### config.mk
export PLATFORM = asap7
export DESIGN_NAME = hex_word_entry
export DESIGN_NICKNAME = d
export VERILOG_FILES = /design/src/rtl/hex_word_entry.sv
export SDC_FILE = /design/constraint.sdc
export NUM_CORES = 1
export LEC_CHECK = 0
export BUFFER_PORTS_ARGS = -buffer_cell BUFx2_ASAP7_75t_R
export CAP_MARGIN = 30
export CORE_MARGIN = 1
export CORE_UTILIZATION = 31
export CORNER = WC
export CTS_CLUSTER_SIZE = 12
export DETAILED_ROUTE_END_ITERATION = 7
export PLACE_DENSITY_LB_ADDON = 0.08
export SYNTH_ARGS = -nofsm -noshare
export SYNTH_HDL_FRONTEND = slang
export SYNTH_SLANG_ARGS = --single-unit
export TNS_END_PERCENT = 10
### constraint.sdc
# times in ps, capacitances in fF
create_clock -name clk -period 620 [get_ports clk]
set_input_delay 124 -clock clk [delete_from_list [all_inputs] [get_ports clk]]
set_output_delay 124 -clock clk [all_outputs]
set_load 1 [all_outputs]
### src/rtl/hex_word_entry.sv
// hex_word_entry: builds a 32-bit word from hex digits entered on switches,
// using three debounced active-low pushbuttons (enter / back / commit).
// Ports: clk, rst (sync, active-high), sw[3:0], key_enter_n, key_back_n,
//   key_commit_n -> work (live word), value (committed), valid (1-cycle),
//   count (digits 0..8), full (count==8).
// Optional: define HEX_ENTRY_BLINK_EN to add cursor_blank[7:0].
module hex_word_entry #(
   parameter int DEBOUNCE_CYCLES = 50000,
   parameter int NDIGITS         = 8
) (
   input  logic                   clk,
   input  logic                   rst,
   input  logic [3:0]             sw,
   input  logic                   key_enter_n,
   input  logic                   key_back_n,
   input  logic                   key_commit_n,
   output logic [4*NDIGITS-1:0]   work,
   output logic [4*NDIGITS-1:0]   value,
   output logic                   valid,
   output logic [3:0]             count,
   output logic                   full
`ifdef HEX_ENTRY_BLINK_EN
   ,
   output logic [7:0]             cursor_blank
`endif
);

   localparam int W = 4 * NDIGITS;
   localparam logic [19:0] DB_MAX = 20'(DEBOUNCE_CYCLES - 1);
   localparam logic [3:0] FULL_CNT = 4'(NDIGITS);
   localparam logic [3:0] LAST_CNT = 4'(NDIGITS - 1);
   localparam int EN = 0;
   localparam int BK = 1;
   localparam int CM = 2;

   typedef enum logic [1:0] {
      S_EMPTY,
      S_EDIT,
      S_FULL,
      S_COMMIT
   } state_t;

   state_t      state;
   logic [2:0]  raw;
   logic [2:0]  sync1;
   logic [2:0]  sync2;
   logic [2:0]  acc;
   logic [2:0]  press;
   logic [19:0] cnt [3];

   assign raw = {key_commit_n, key_back_n, key_enter_n};

   // Sync, debounce and press detection for all three keys.
   // press is registered on the same edge that the accepted level falls.
   always_ff @(posedge clk) begin
      if (rst) begin
         sync1 <= 3'b111;
         sync2 <= 3'b111;
         acc   <= 3'b111;
         press <= 3'b000;
         for (int k = 0; k < 3; k++) cnt[k] <= '0;
      end else begin
         sync1 <= raw;
         sync2 <= sync1;
         for (int k = 0; k < 3; k++) begin
            press[k] <= 1'b0;
            if (sync2[k] == acc[k]) begin
               cnt[k] <= '0;
            end else if (cnt[k] == DB_MAX) begin
               acc[k]   <= sync2[k];
               cnt[k]   <= '0;
               press[k] <= ~sync2[k];
            end else begin
               cnt[k] <= cnt[k] + 20'd1;
            end
         end
      end
   end

   // Entry FSM: commit > back > enter; presses in S_COMMIT are dropped.
   always_ff @(posedge clk) begin
      if (rst) begin
         state <= S_EMPTY;
         work  <= '0;
         value <= '0;
         valid <= 1'b0;
         count <= '0;
      end else begin
         valid <= 1'b0;
         unique case (state)
            S_COMMIT: begin
               work  <= '0;
               count <= '0;
               state <= S_EMPTY;
            end
            default: begin
               if (press[CM]) begin
                  value <= work;
                  valid <= 1'b1;
                  state <= S_COMMIT;
               end else if (press[BK]) begin
                  if (state != S_EMPTY) begin
                     work  <= {4'h0, work[W-1:4]};
                     count <= count - 4'd1;
                     state <= (count == 4'd1) ? S_EMPTY : S_EDIT;
                  end
               end else if (press[EN]) begin
                  if (state != S_FULL) begin
                     work  <= {work[W-5:0], sw};
                     count <= count + 4'd1;
                     state <= (count == LAST_CNT) ? S_FULL : S_EDIT;
                  end
               end
            end
         endcase
      end
   end

   assign full = (count == FULL_CNT);

`ifdef HEX_ENTRY_BLINK_EN
   logic [22:0] blink_cnt;

   always_ff @(posedge clk) begin
      if (rst) blink_cnt <= '0;
      else     blink_cnt <= blink_cnt + 23'd1;
   end

   // Entered digits shown, cursor digit blinks, rest blanked.
   always_comb begin
      cursor_blank = 8'h00;
      if (!full) begin
         for (int i = 0; i < 8; i++) begin
            if (4'(i) > count)
               cursor_blank[i] = 1'b1;
            else if (4'(i) == count)
               cursor_blank[i] = blink_cnt[22];
         end
      end
   end
`endif

endmodule

==> results.md, run 1 <==
- Detail Placement HPWL: roughly 1.3 mm
- Worst EP arrival: 601 ps
- Die height: 19.7 microns
- Syn. warnings: 1
- Post-synth top area share: 43.0%
- Cell Area, Placed: 99.7 sq um
- Mean Syn Cell Area: roughly 0.12 sq um
- Post-synth top area cell: DFFHQNx1
- Resized cells post-CTS: 0
- RSZ-0062 raised after global routing: false
- Slew HR: approximately 33%
- Post-route clock skew: 8.74 ps
- Final setup vio count: 0
- N_diodes: 0
- First-pass GRT wire length: approximately 3 mm
- Clock Latency Late Sink: approximately 130 ps
- Net Count, Synth: 789
- Pin count of the biggest net entering global routing: 42
- IO buf count: about 80
- Seq/Total Area, Yosys: 43.0%
- Worst hold start: key_back_n
- Gate power share: under 10%
- TNS Setup: 0 ps
- Post-Syn Area: roughly 97 sq um
- Hold Crit Class: in -> reg
- Async SR Flop Fraction: 0%
- Top cells by area, synth: DFFHQNx1 (43%), BUFx2 (7.5%), OA211x2 (7.3%)
- Status: completed
- Switch Pwr: around 0.00009 W
- Clock power frac: between 50 and 60%
- Worst-path clk slew: between 20 and 25 ps
- Fin crit period: approximately 500 ps
- Fillcell total: approximately 1.5k
- Top flip-flop cell by instance count after synthesis: DFFHQNx1
- Multi-input logic area: roughly 44 sq um
- Initial drt markers: approximately 140
- Die area: between 300 and 400 sq um
- Worst r2r src: cnt[0][0]
- Fin crit share: between 80 and 90%
- Internal power: ~0.00038 W
- Final Instance Area: roughly 110 sq um
- Synth-to-Final Area Change: 9.25%
- WL/cell: approximately 2.1 microns
- WP data required: between 700 and 800 ps
- Switching part of the total: 19.2%
- CTS buffer count: 17
- CP Launch Type: flop
- ANT nets after route: 0
- Clk sinks: 143
- Nets: approximately 790
- Post-Synthesis Cells: between 700 and 800
- Synth top cells by count: DFFHQNx1 (143), BUFx2 (100), INVx1 (86)
- Share of cells above drive strength 1: around 37%
- CP Launch Point: cnt[0][0]
- #FFs+latches synth: 143
- All-layer global routing usage: under 10%
- # hold bufs at CTS: 0
- Post-DR vias/cell: between 6 and 7
- PwrDens: approximately 4400 nW/um^2
- Die X: 19.7 microns
- FP Rows: 65
- Hold Vio Cnt, Final: 0
- Fmax: 2000 MHz
- Root Buffer: BUFx4
- Placer congestion estimate: ~0.53
- Reg power frac: 46.3%
- Total grt overflow: 0
- Yosys cell types: 28
- Maximum VDD drop: 1500 uV
- CP Class: reg -> reg
- Pleak: 1510 nW
- H-tree depth: 4
- Slew @ Worst Pin: about 210 ps
- CTS Buffer Depth: 2
- Detailed Route WL: roughly 2.0 mm
- Storage cell area: ~42 sq um
- First-pass detailed-route iteration total: 4
- Initial Util: 31.3%
- CP Capture Type: flop
- Crit-path max FO: 9
- Most frequent cell after synthesis: DFFHQNx1
- Via count: between 6k and 7k
- Remaining DRCs: 0
- Num ports: between 70 and 80
- Final slew viol count: 0
- CTS tree: done
- Setup Buffers After CTS: 0
- Core Region: around 310 sq um
- Maxcap violations: 0
- Vias in the first global route: between 5k and 6k
-- metal layers --
layer	wire, microns	global-route usage [%]	vias to the layer above
M1	-	-	2554
M2	832	14.4	3425
M3	953	12.5	258
M4	137	2.13	58
M5	52	1.67	0
M6	0	0	0
M7	0	0	-
-- path summary, 6_finish.rpt --
kind	to	slack [ps]	depth (start not counted)
setup / recovery	cnt[0][18]	120	5
hold / removal	sync1[1]	36	2
setup reg to reg	cnt[0][18]	120	5
hold reg to reg	sync2[0]	68	1
-- power groups by stage --
| stage | Sequential (W) | Combinational, W | Clock [W] |
|---|---|---|---|
| 2_1_floorplan | 0.000224 | 0.00000551 | 0 |
| 3_3_place_gp | 0.000224 | 0.00000647 | 0 |
| 3_5_place_dp | 0.000224 | 0.00000651 | 0 |
| 4_1_cts | 0.000217 | 0.00000653 | 0.000249 |
| 5_1_grt | 0.000216 | 0.00000681 | 0.000256 |
| 6_report | 0.000217 | 0.00000641 | 0.000245 |
-- kinds of logic after synthesis --
kind of cell	after synthesis	share of synthesized area (%)
AO/OA/AOI/OAI	111	12.4
XOR/XNOR	20	3.31
AND/OR/NAND/NOR	318	29.7
buffers and inverters	188	11.6
flip-flops	143	43.0
-- flip-flops by register name, indices dropped and copies added, names as in the netlist --
signal,count
cnt,60
value,32
work,32
count,4
acc,3
press,3
sync1,3
sync2,3
state,2
valid,1
-- placed cells by master, fill, tap and decap left out, drive strengths merged --
cell type    n
AND2        28
AND4        11
OA211       61
AO221        1
AND5         5
XNOR2        5
AO21        33
NAND2       49
OR3         57
OAI21       11
NOR2        36
INV         89
NOR3         1
OR5          6
OR4         21
AND3        55
OA21         4
OR2         49
DFFHQN     143
BUF        115
AOI22        1
XOR2        15
-- worst max-delay path, stage by stage, from the launching register on --
cell and delay [ps]:
DFFHQNx1 103, OR4x1 103, OR4x1 99, OR4x1 85
XOR2x2 58, AND2x2 28
-- stage by stage --
| stage | util (%) | power (W) | setup slack [ps] | hold slack (ps) | cells |
|---|---|---|---|---|---|
| finish | 34.2 | 0.000468 | 120 | 36.2 | 926 |
| global route | 34.2 | 0.000479 | 99.6 | 27.6 | 926 |
| CTS | 34.2 | 0.000472 | 120 | 31.3 | 926 |
| detailed placement | 32.2 | 0.000230 | 120 | 67.8 | 894 |
| global placement | 32.2 | 0.000230 | 128 | 68.2 | 894 |
| floorplan | - | 0.000229 | 152 | 67.4 | 780 |
-- final cells by class --
class / instances / share of cell area [%]
clock buffers: 29 / 5.66
clock inverters: 3 / 0.234
inverters: 86 / 3.56
multi-input cells: 449 / 41.6
flip-flops and latches: 143 / 39.4
well taps: 130 / 3.58
repair buffers: 86 / 6.00
Power figures use the tool's default switching activity.
==> run 2, diff against run 1 <==
Clock period 620 ps to 410 ps, I/O delays scaled along.
==> run 2 against run 1 <==
Compared with the run above: the flow now finishes with violations (setup timing); worst setup slack got worse by 140 ps; first-iteration DRC count fell by 45%; utilization rose by 2.5 points; worst hold slack worse by 20 ps; maximum frequency increased by 17%; clock-buffer cell count decreased by 8; register-to-register slack worse by 140 ps; cell count up 8.5%; power rose by 53%; critical endpoint is now cnt[2][18]; largest cell class unchanged.
==> results.md, run 2 (synthesis results as in run 1) <==
- Status: finished, violations left
- Violated checks: setup timing
- Worst hold start: key_back_n
- Max reg flops: 60
- Die area: around 390 sq um
- Core Region: between 300 and 400 sq um
- Crit-path max FO: 5
- CP Capture Type: flop
- PwrDens: between 6000 and 7000 nW/um^2
- Hold Vio Cnt, Final: 0
- Commonest non-fill, non-tap cell in the layout: BUFx2
- RSZ-0062 raised after global routing: true
- Via count: 6686
- Detailed Route WL: ~2.0 mm
- Clock Latency Late Sink: ~130 ps
- Total grt overflow: 0
- Fin crit period: about 430 ps
- Internal power: 0.000556 W
- Worst EP arrival: around 530 ps
- CP Launch Type: flop
- Hold Crit Class: in -> reg
- Remaining DRCs: 0
- Pin count of the biggest net entering global routing: 39
- Num ports: about 80
- Cells after DPL: approximately 960
- Slew HR: 59.8%
- Die height: roughly 20 microns
- Slew @ Worst Pin: roughly 130 ps
- WL/cell: roughly 2 microns
- N_diodes: 0
- ANT nets after route: 0
- First-pass GRT wire length: between 3 and 4 mm
- Post-DR vias/cell: approximately 6.7
- All-layer global routing usage: 6.39%
- First-pass detailed-route iteration total: 3
- CTS Buffer Depth: 2
- Placer congestion estimate: ~0.53
- Final slew viol count: 0
- Clock power frac: 52.7%
- Fin crit share: 104%
- Worst r2r src: cnt[2][3]
- Worst setup slack after layout: -17.3 ps
- CTS tree: done
- Gate power share: around 1.5%
- Maxcap violations: 0
- Die X: 19.7 microns
- Clk sinks: between 100 and 150
- Root Buffer: BUFx4
- Synth-to-Final Area Change: 17.2%
- CP Launch Point: cnt[2][3]
- CTS buffer count: 17
- IO buf count: around 80
- Final setup vio count: 10
- Switch Pwr: 0.000157 W
- Switching part of the total: a little over a fifth
- Top flop regs: cnt: 60 flops, value: 32 flops, work: 32 flops
- Commonest cells after routing, fill and taps aside: BUFx2 (145), DFFHQNx1 (141), INVx1 (83)
- Vias in the first global route: around 6.3k
- Detail Placement HPWL: between 1 and 1.5 mm
- Worst-path clk slew: 27 ps
- Reg power frac: 45.7%
- Share of cells above drive strength 1: 42.6%
- CP Class: reg -> reg
- Fmax: 2340 MHz
- Post-route clock skew: 9.09 ps
- Register bank with the most flops: cnt
- Initial Util: between 30% and 40%
- Layout Cells excl Fill: about 1.0k
- Initial drt markers: between 70 and 80
- Total power: 0.000714 W
- Pleak: roughly 1700 nW
- H-tree depth: 4
- FP Rows: 65
- Maximum VDD drop: 2010 uV
- WP data required: roughly 510 ps
- Nets: between 800 and 900
run 2: cell count changes in the layout (fill, tap and decap cells not counted), sizes merged:
| cell | before | now |
|---|---|---|
| BUF | 115 | 186 |
| INV | 89 | 91 |
| CKINVDC | 0 | 6 |
run 2: critical path, stage by stage (launching register included):
cell      delay [ps]
DFFHQNx1          80
OR5x2             99
OR4x2             86
OR5x1             74
NAND2x1           22
AND3x2            44
run 2: worst paths after layout:
| path | end | slack (ps) | cells past startpoint |
|---|---|---|---|
| worst min register to register | sync2[2] | 63 | 1 |
| worst min-delay path | sync1[1] | 16 | 3 |
| worst max-delay path | cnt[2][18] | -17 | 5 |
| worst max register to register | cnt[2][18] | -17 | 5 |
run 2: repair_timing:
action                                  in CTS  in global routing
endpoints found under the hold margin        5                  0
hold buffers                                 4                  0
cloned                                       0                  0
resized for setup                            2                 11
endpoints found under the setup margin      15                 67
pin swaps                                    9                 11
setup buffers                                0                  5
run 2: layout make-up:
| cell class | instances | area [sq um] |
|---|---|---|
| Fill cell | 1498 | 196 |
| Multi-Input combinational cell | 449 | 44.1 |
| Sequential cell | 143 | 41.7 |
| Timing Repair Buffer | 165 | 12.7 |
| Clock buffer | 21 | 5.12 |
| Inverter | 86 | 3.81 |
| Tap cell | 130 | 3.79 |
| Clock inverter | 11 | 2.45 |
run 2: power by group through the flow:
stage                     combinational [W]  sequential (W)  clock [W]
after floorplan                  0.00000780        0.000338          0
after global placement            0.0000105        0.000338          0
after detailed placement          0.0000106        0.000338          0
after CTS                         0.0000111        0.000327   0.000382
after global routing              0.0000117        0.000326   0.000393
final                             0.0000110        0.000327   0.000377
run 2: layer usage:
metal	global-route usage, %	routed length [microns]	vias to the layer above
M7	0	0	-
M6	0	0	0
M5	1.72	55	0
M4	2.07	97	65
M3	13.1	997	245
M2	14.1	861	3664
M1	-	-	2712
run 2: per-stage QoR:
| step | util (%) | setup WS (ps) | hold slack, ps | setup TNS (ps) | instance area [sq um] |
|---|---|---|---|---|---|
| global placement | 33.9 | -13.8 | 68.2 | -48.3 | 105 |
| CTS | 36.5 | -16.4 | 11.2 | -91.1 | 113 |
| floorplan | - | -57.8 | 67.4 | -574 | 97.0 |
| finish | 36.7 | -17.3 | 15.9 | -84.2 | 114 |
| detailed placement | 33.9 | -15.5 | 68.5 | -98.2 | 105 |
| global route | 36.7 | -24.1 | 6.84 | -299 | 114 |
==> run 3, diff against run 2 <==
Settings changed: GPL_TIMING_DRIVEN from default to 0, REMOVE_ABC_BUFFERS from default to 1.
==> run 3 against run 2 <==
Compared with the run above: the run still ends with setup timing unresolved; utilization shrank 0.53 points; sequential share of layout area grew 0.54 points; clock power decreased by 17%; non-clock buffer count decreased by 17; wire length shrank 5.2%; die area stayed put; register-to-register slack worse by 14 ps; worst hold slack improved by 2.2 ps; sequential cell count is the same; global-route usage is 0.35 points lower; largest cell class unchanged; largest power group is now sequential cells.
==> results.md, run 3 (synthesis results as in run 1) <==
- Status: finished, violations left
- Violated checks: setup timing
- CP Capture Type: flop
- First-pass detailed-route iteration total: 4
- WL/cell: around 1.9 microns
- Max incr delay on CP: 121 ps
- Die X: 19.7 microns
- Worst setup slack after layout: -31.2 ps
- Core Region: between 300 and 400 sq um
- N_diodes: 0
- Commonest cells after routing, fill and taps aside: DFFHQNx1 (141), BUFx2 (119), INVx1 (83)
- Hold Vio Cnt, Final: 0
- Clk sinks: 143
- Layout Cells excl Fill: a little under 1k
- Die area: around 390 sq um
- Pleak: between 1500 and 2000 nW
- Worst EP arrival: 543 ps
- CTS tree: done
- Register bank with the most flops: cnt
- Initial drt markers: 114
- Post-route clock skew: ~8.7 ps
- H-tree depth: 4
- Maxcap violations: 0
- Remaining DRCs: 0
- ANT nets after route: 0
- Max reg flops: 60
- Crit-path max FO: 5
- Placer congestion estimate: slightly above 0.5
- Slew @ Worst Pin: roughly 120 ps
- Final setup vio count: between 50 and 60
- Via count: around 6.5k
- WP data required: approximately 510 ps
- Total grt overflow: 0
- Switching part of the total: approximately a fifth
- CP Class: reg -> reg
- Cell Area, Placed: around 100 sq um
- Root Buffer: BUFx4
- RSZ-0062 raised after global routing: true
- CP Launch Type: flop
- Reg power frac: about half
- Num ports: around 80
- Maximum VDD drop: roughly 2600 uV
- Pin count of the biggest net entering global routing: 33
- GRT M2 Usage: 12.7%
- Worst path slowest cell: DFFHQNx3
- CTS Buffer Depth: 2
- Share of cells above drive strength 1: a little over two fifths
- Grt M4 use: under 10%
- Clock Latency Late Sink: 124 ps
- Detail Placement HPWL: 1.30 mm
- Post-DR vias/cell: ~6.5
- Hold Crit Class: in -> reg
- Worst r2r src: press[1]
- Synth-to-Final Area Change: 15.5%
- Fin crit share: 108%
- Final slew viol count: 0
- Nets: around 850
- Initial Util: approximately 31%
- Final Instance Area: around 110 sq um
- Detailed Route WL: ~1.9 mm
- CTS buffer count: 17
- Worst-path clk slew: around 24 ps
- Die height: around 20 microns
- Core Util, Final: between 30% and 40%
- GRT Max-Usage Layer: M3
- Fin crit period: ~440 ps
- CP Launch Point: press[1]
- PwrDens: between 5000 and 6000 nW/um^2
- All-layer global routing usage: a little over 6%
- Commonest non-fill, non-tap cell in the layout: DFFHQNx1
- Slew HR: between 60% and 70%
- Total power: ~0.00065 W
- Fmax: 2270 MHz
- FP Rows: between 60 and 70
- First-pass GRT wire length: 3.01 mm
- Gate power share: 1.7%
- R2r setup slk: -31 ps
- Switch Pwr: 0.000135 W
- Clock power frac: between 40% and 50%
- Vias in the first global route: between 6k and 7k
- M3 Use GR: about an eighth
- IO buf count: between 70 and 80
- Top flop regs: cnt: 60 flops, value: 32 flops, work: 32 flops
- Worst hold start: key_back_n
- CP Cell Sequence: BUFx16f -> XOR2x2 -> AO221x2 -> BUFx6f -> AO21x1 -> XNOR2x2 -> AND2x2
- Cells after DPL: 899
- TNS Setup: -555 ps
- Internal power: just over 0.0005 W
run 3: through the flow:
| step | hold slack [ps] | worst slack [ps] |
|---|---|---|
| after floorplan | 67.4 | -393 |
| after global placement | 68.1 | -557 |
| after detailed placement | 68.3 | -131 |
| after CTS | 12.8 | -32.5 |
| after global routing | 9.81 | -39.3 |
| final | 18.1 | -31.2 |
run 3: power by group through the flow:
stage | clock network, W | logic (W) | registers [W]
after floorplan | 0 | 0.00000606 | 0.000338
after CTS | 0.000317 | 0.0000115 | 0.000327
final | 0.000312 | 0.0000114 | 0.000327
after detailed placement | 0 | 0.0000103 | 0.000338
after global placement | 0 | 0.00000893 | 0.000338
after global routing | 0.000329 | 0.0000121 | 0.000327
run 3: worst paths after layout:
check / endpoint / cells past startpoint
setup reg to reg: count[2] / 7
setup / recovery: count[2] / 7
hold reg to reg: sync2[0] / 1
hold / removal: sync1[1] / 3
run 3: routing by layer:
metal | routed length (microns) | share of wire, % | vias up
M1 | - | - | 2676
M4 | 113 | 5.9 | 61
M2 | 777 | 41 | 3479
M3 | 959 | 50 | 243
M5 | 55 | 2.9 | 2
M6 | 0 | 0 | 0
M7 | 0 | 0 | -
run 3: what timing repair did:
item	in CTS	in global routing
hold buffers	3	0
resized for setup	19	10
setup endpoints to repair	90	87
pin swaps	27	37
endpoints found under the hold margin	3	0
cloned	1	0
setup buffers	23	30
run 3: final cells by class:
cell class,count,area [sq um]
Fill cell,1527,198
Multi-Input combinational cell,449,44.4
Sequential cell,143,41.7
Timing Repair Buffer,148,13.1
Clock buffer,23,4.48
Inverter,86,3.81
Tap cell,130,3.79
Clock inverter,8,0.612
run 3: critical path: cells and delay by family (launching register included):
family                    cells  cell delay, ps
and+or+nand+nor               1              28
DFF                           1             121
xor gates and xnor gates      2              85
buffers and inverters         2              81
AOI/OAI and AO/OA             2             102
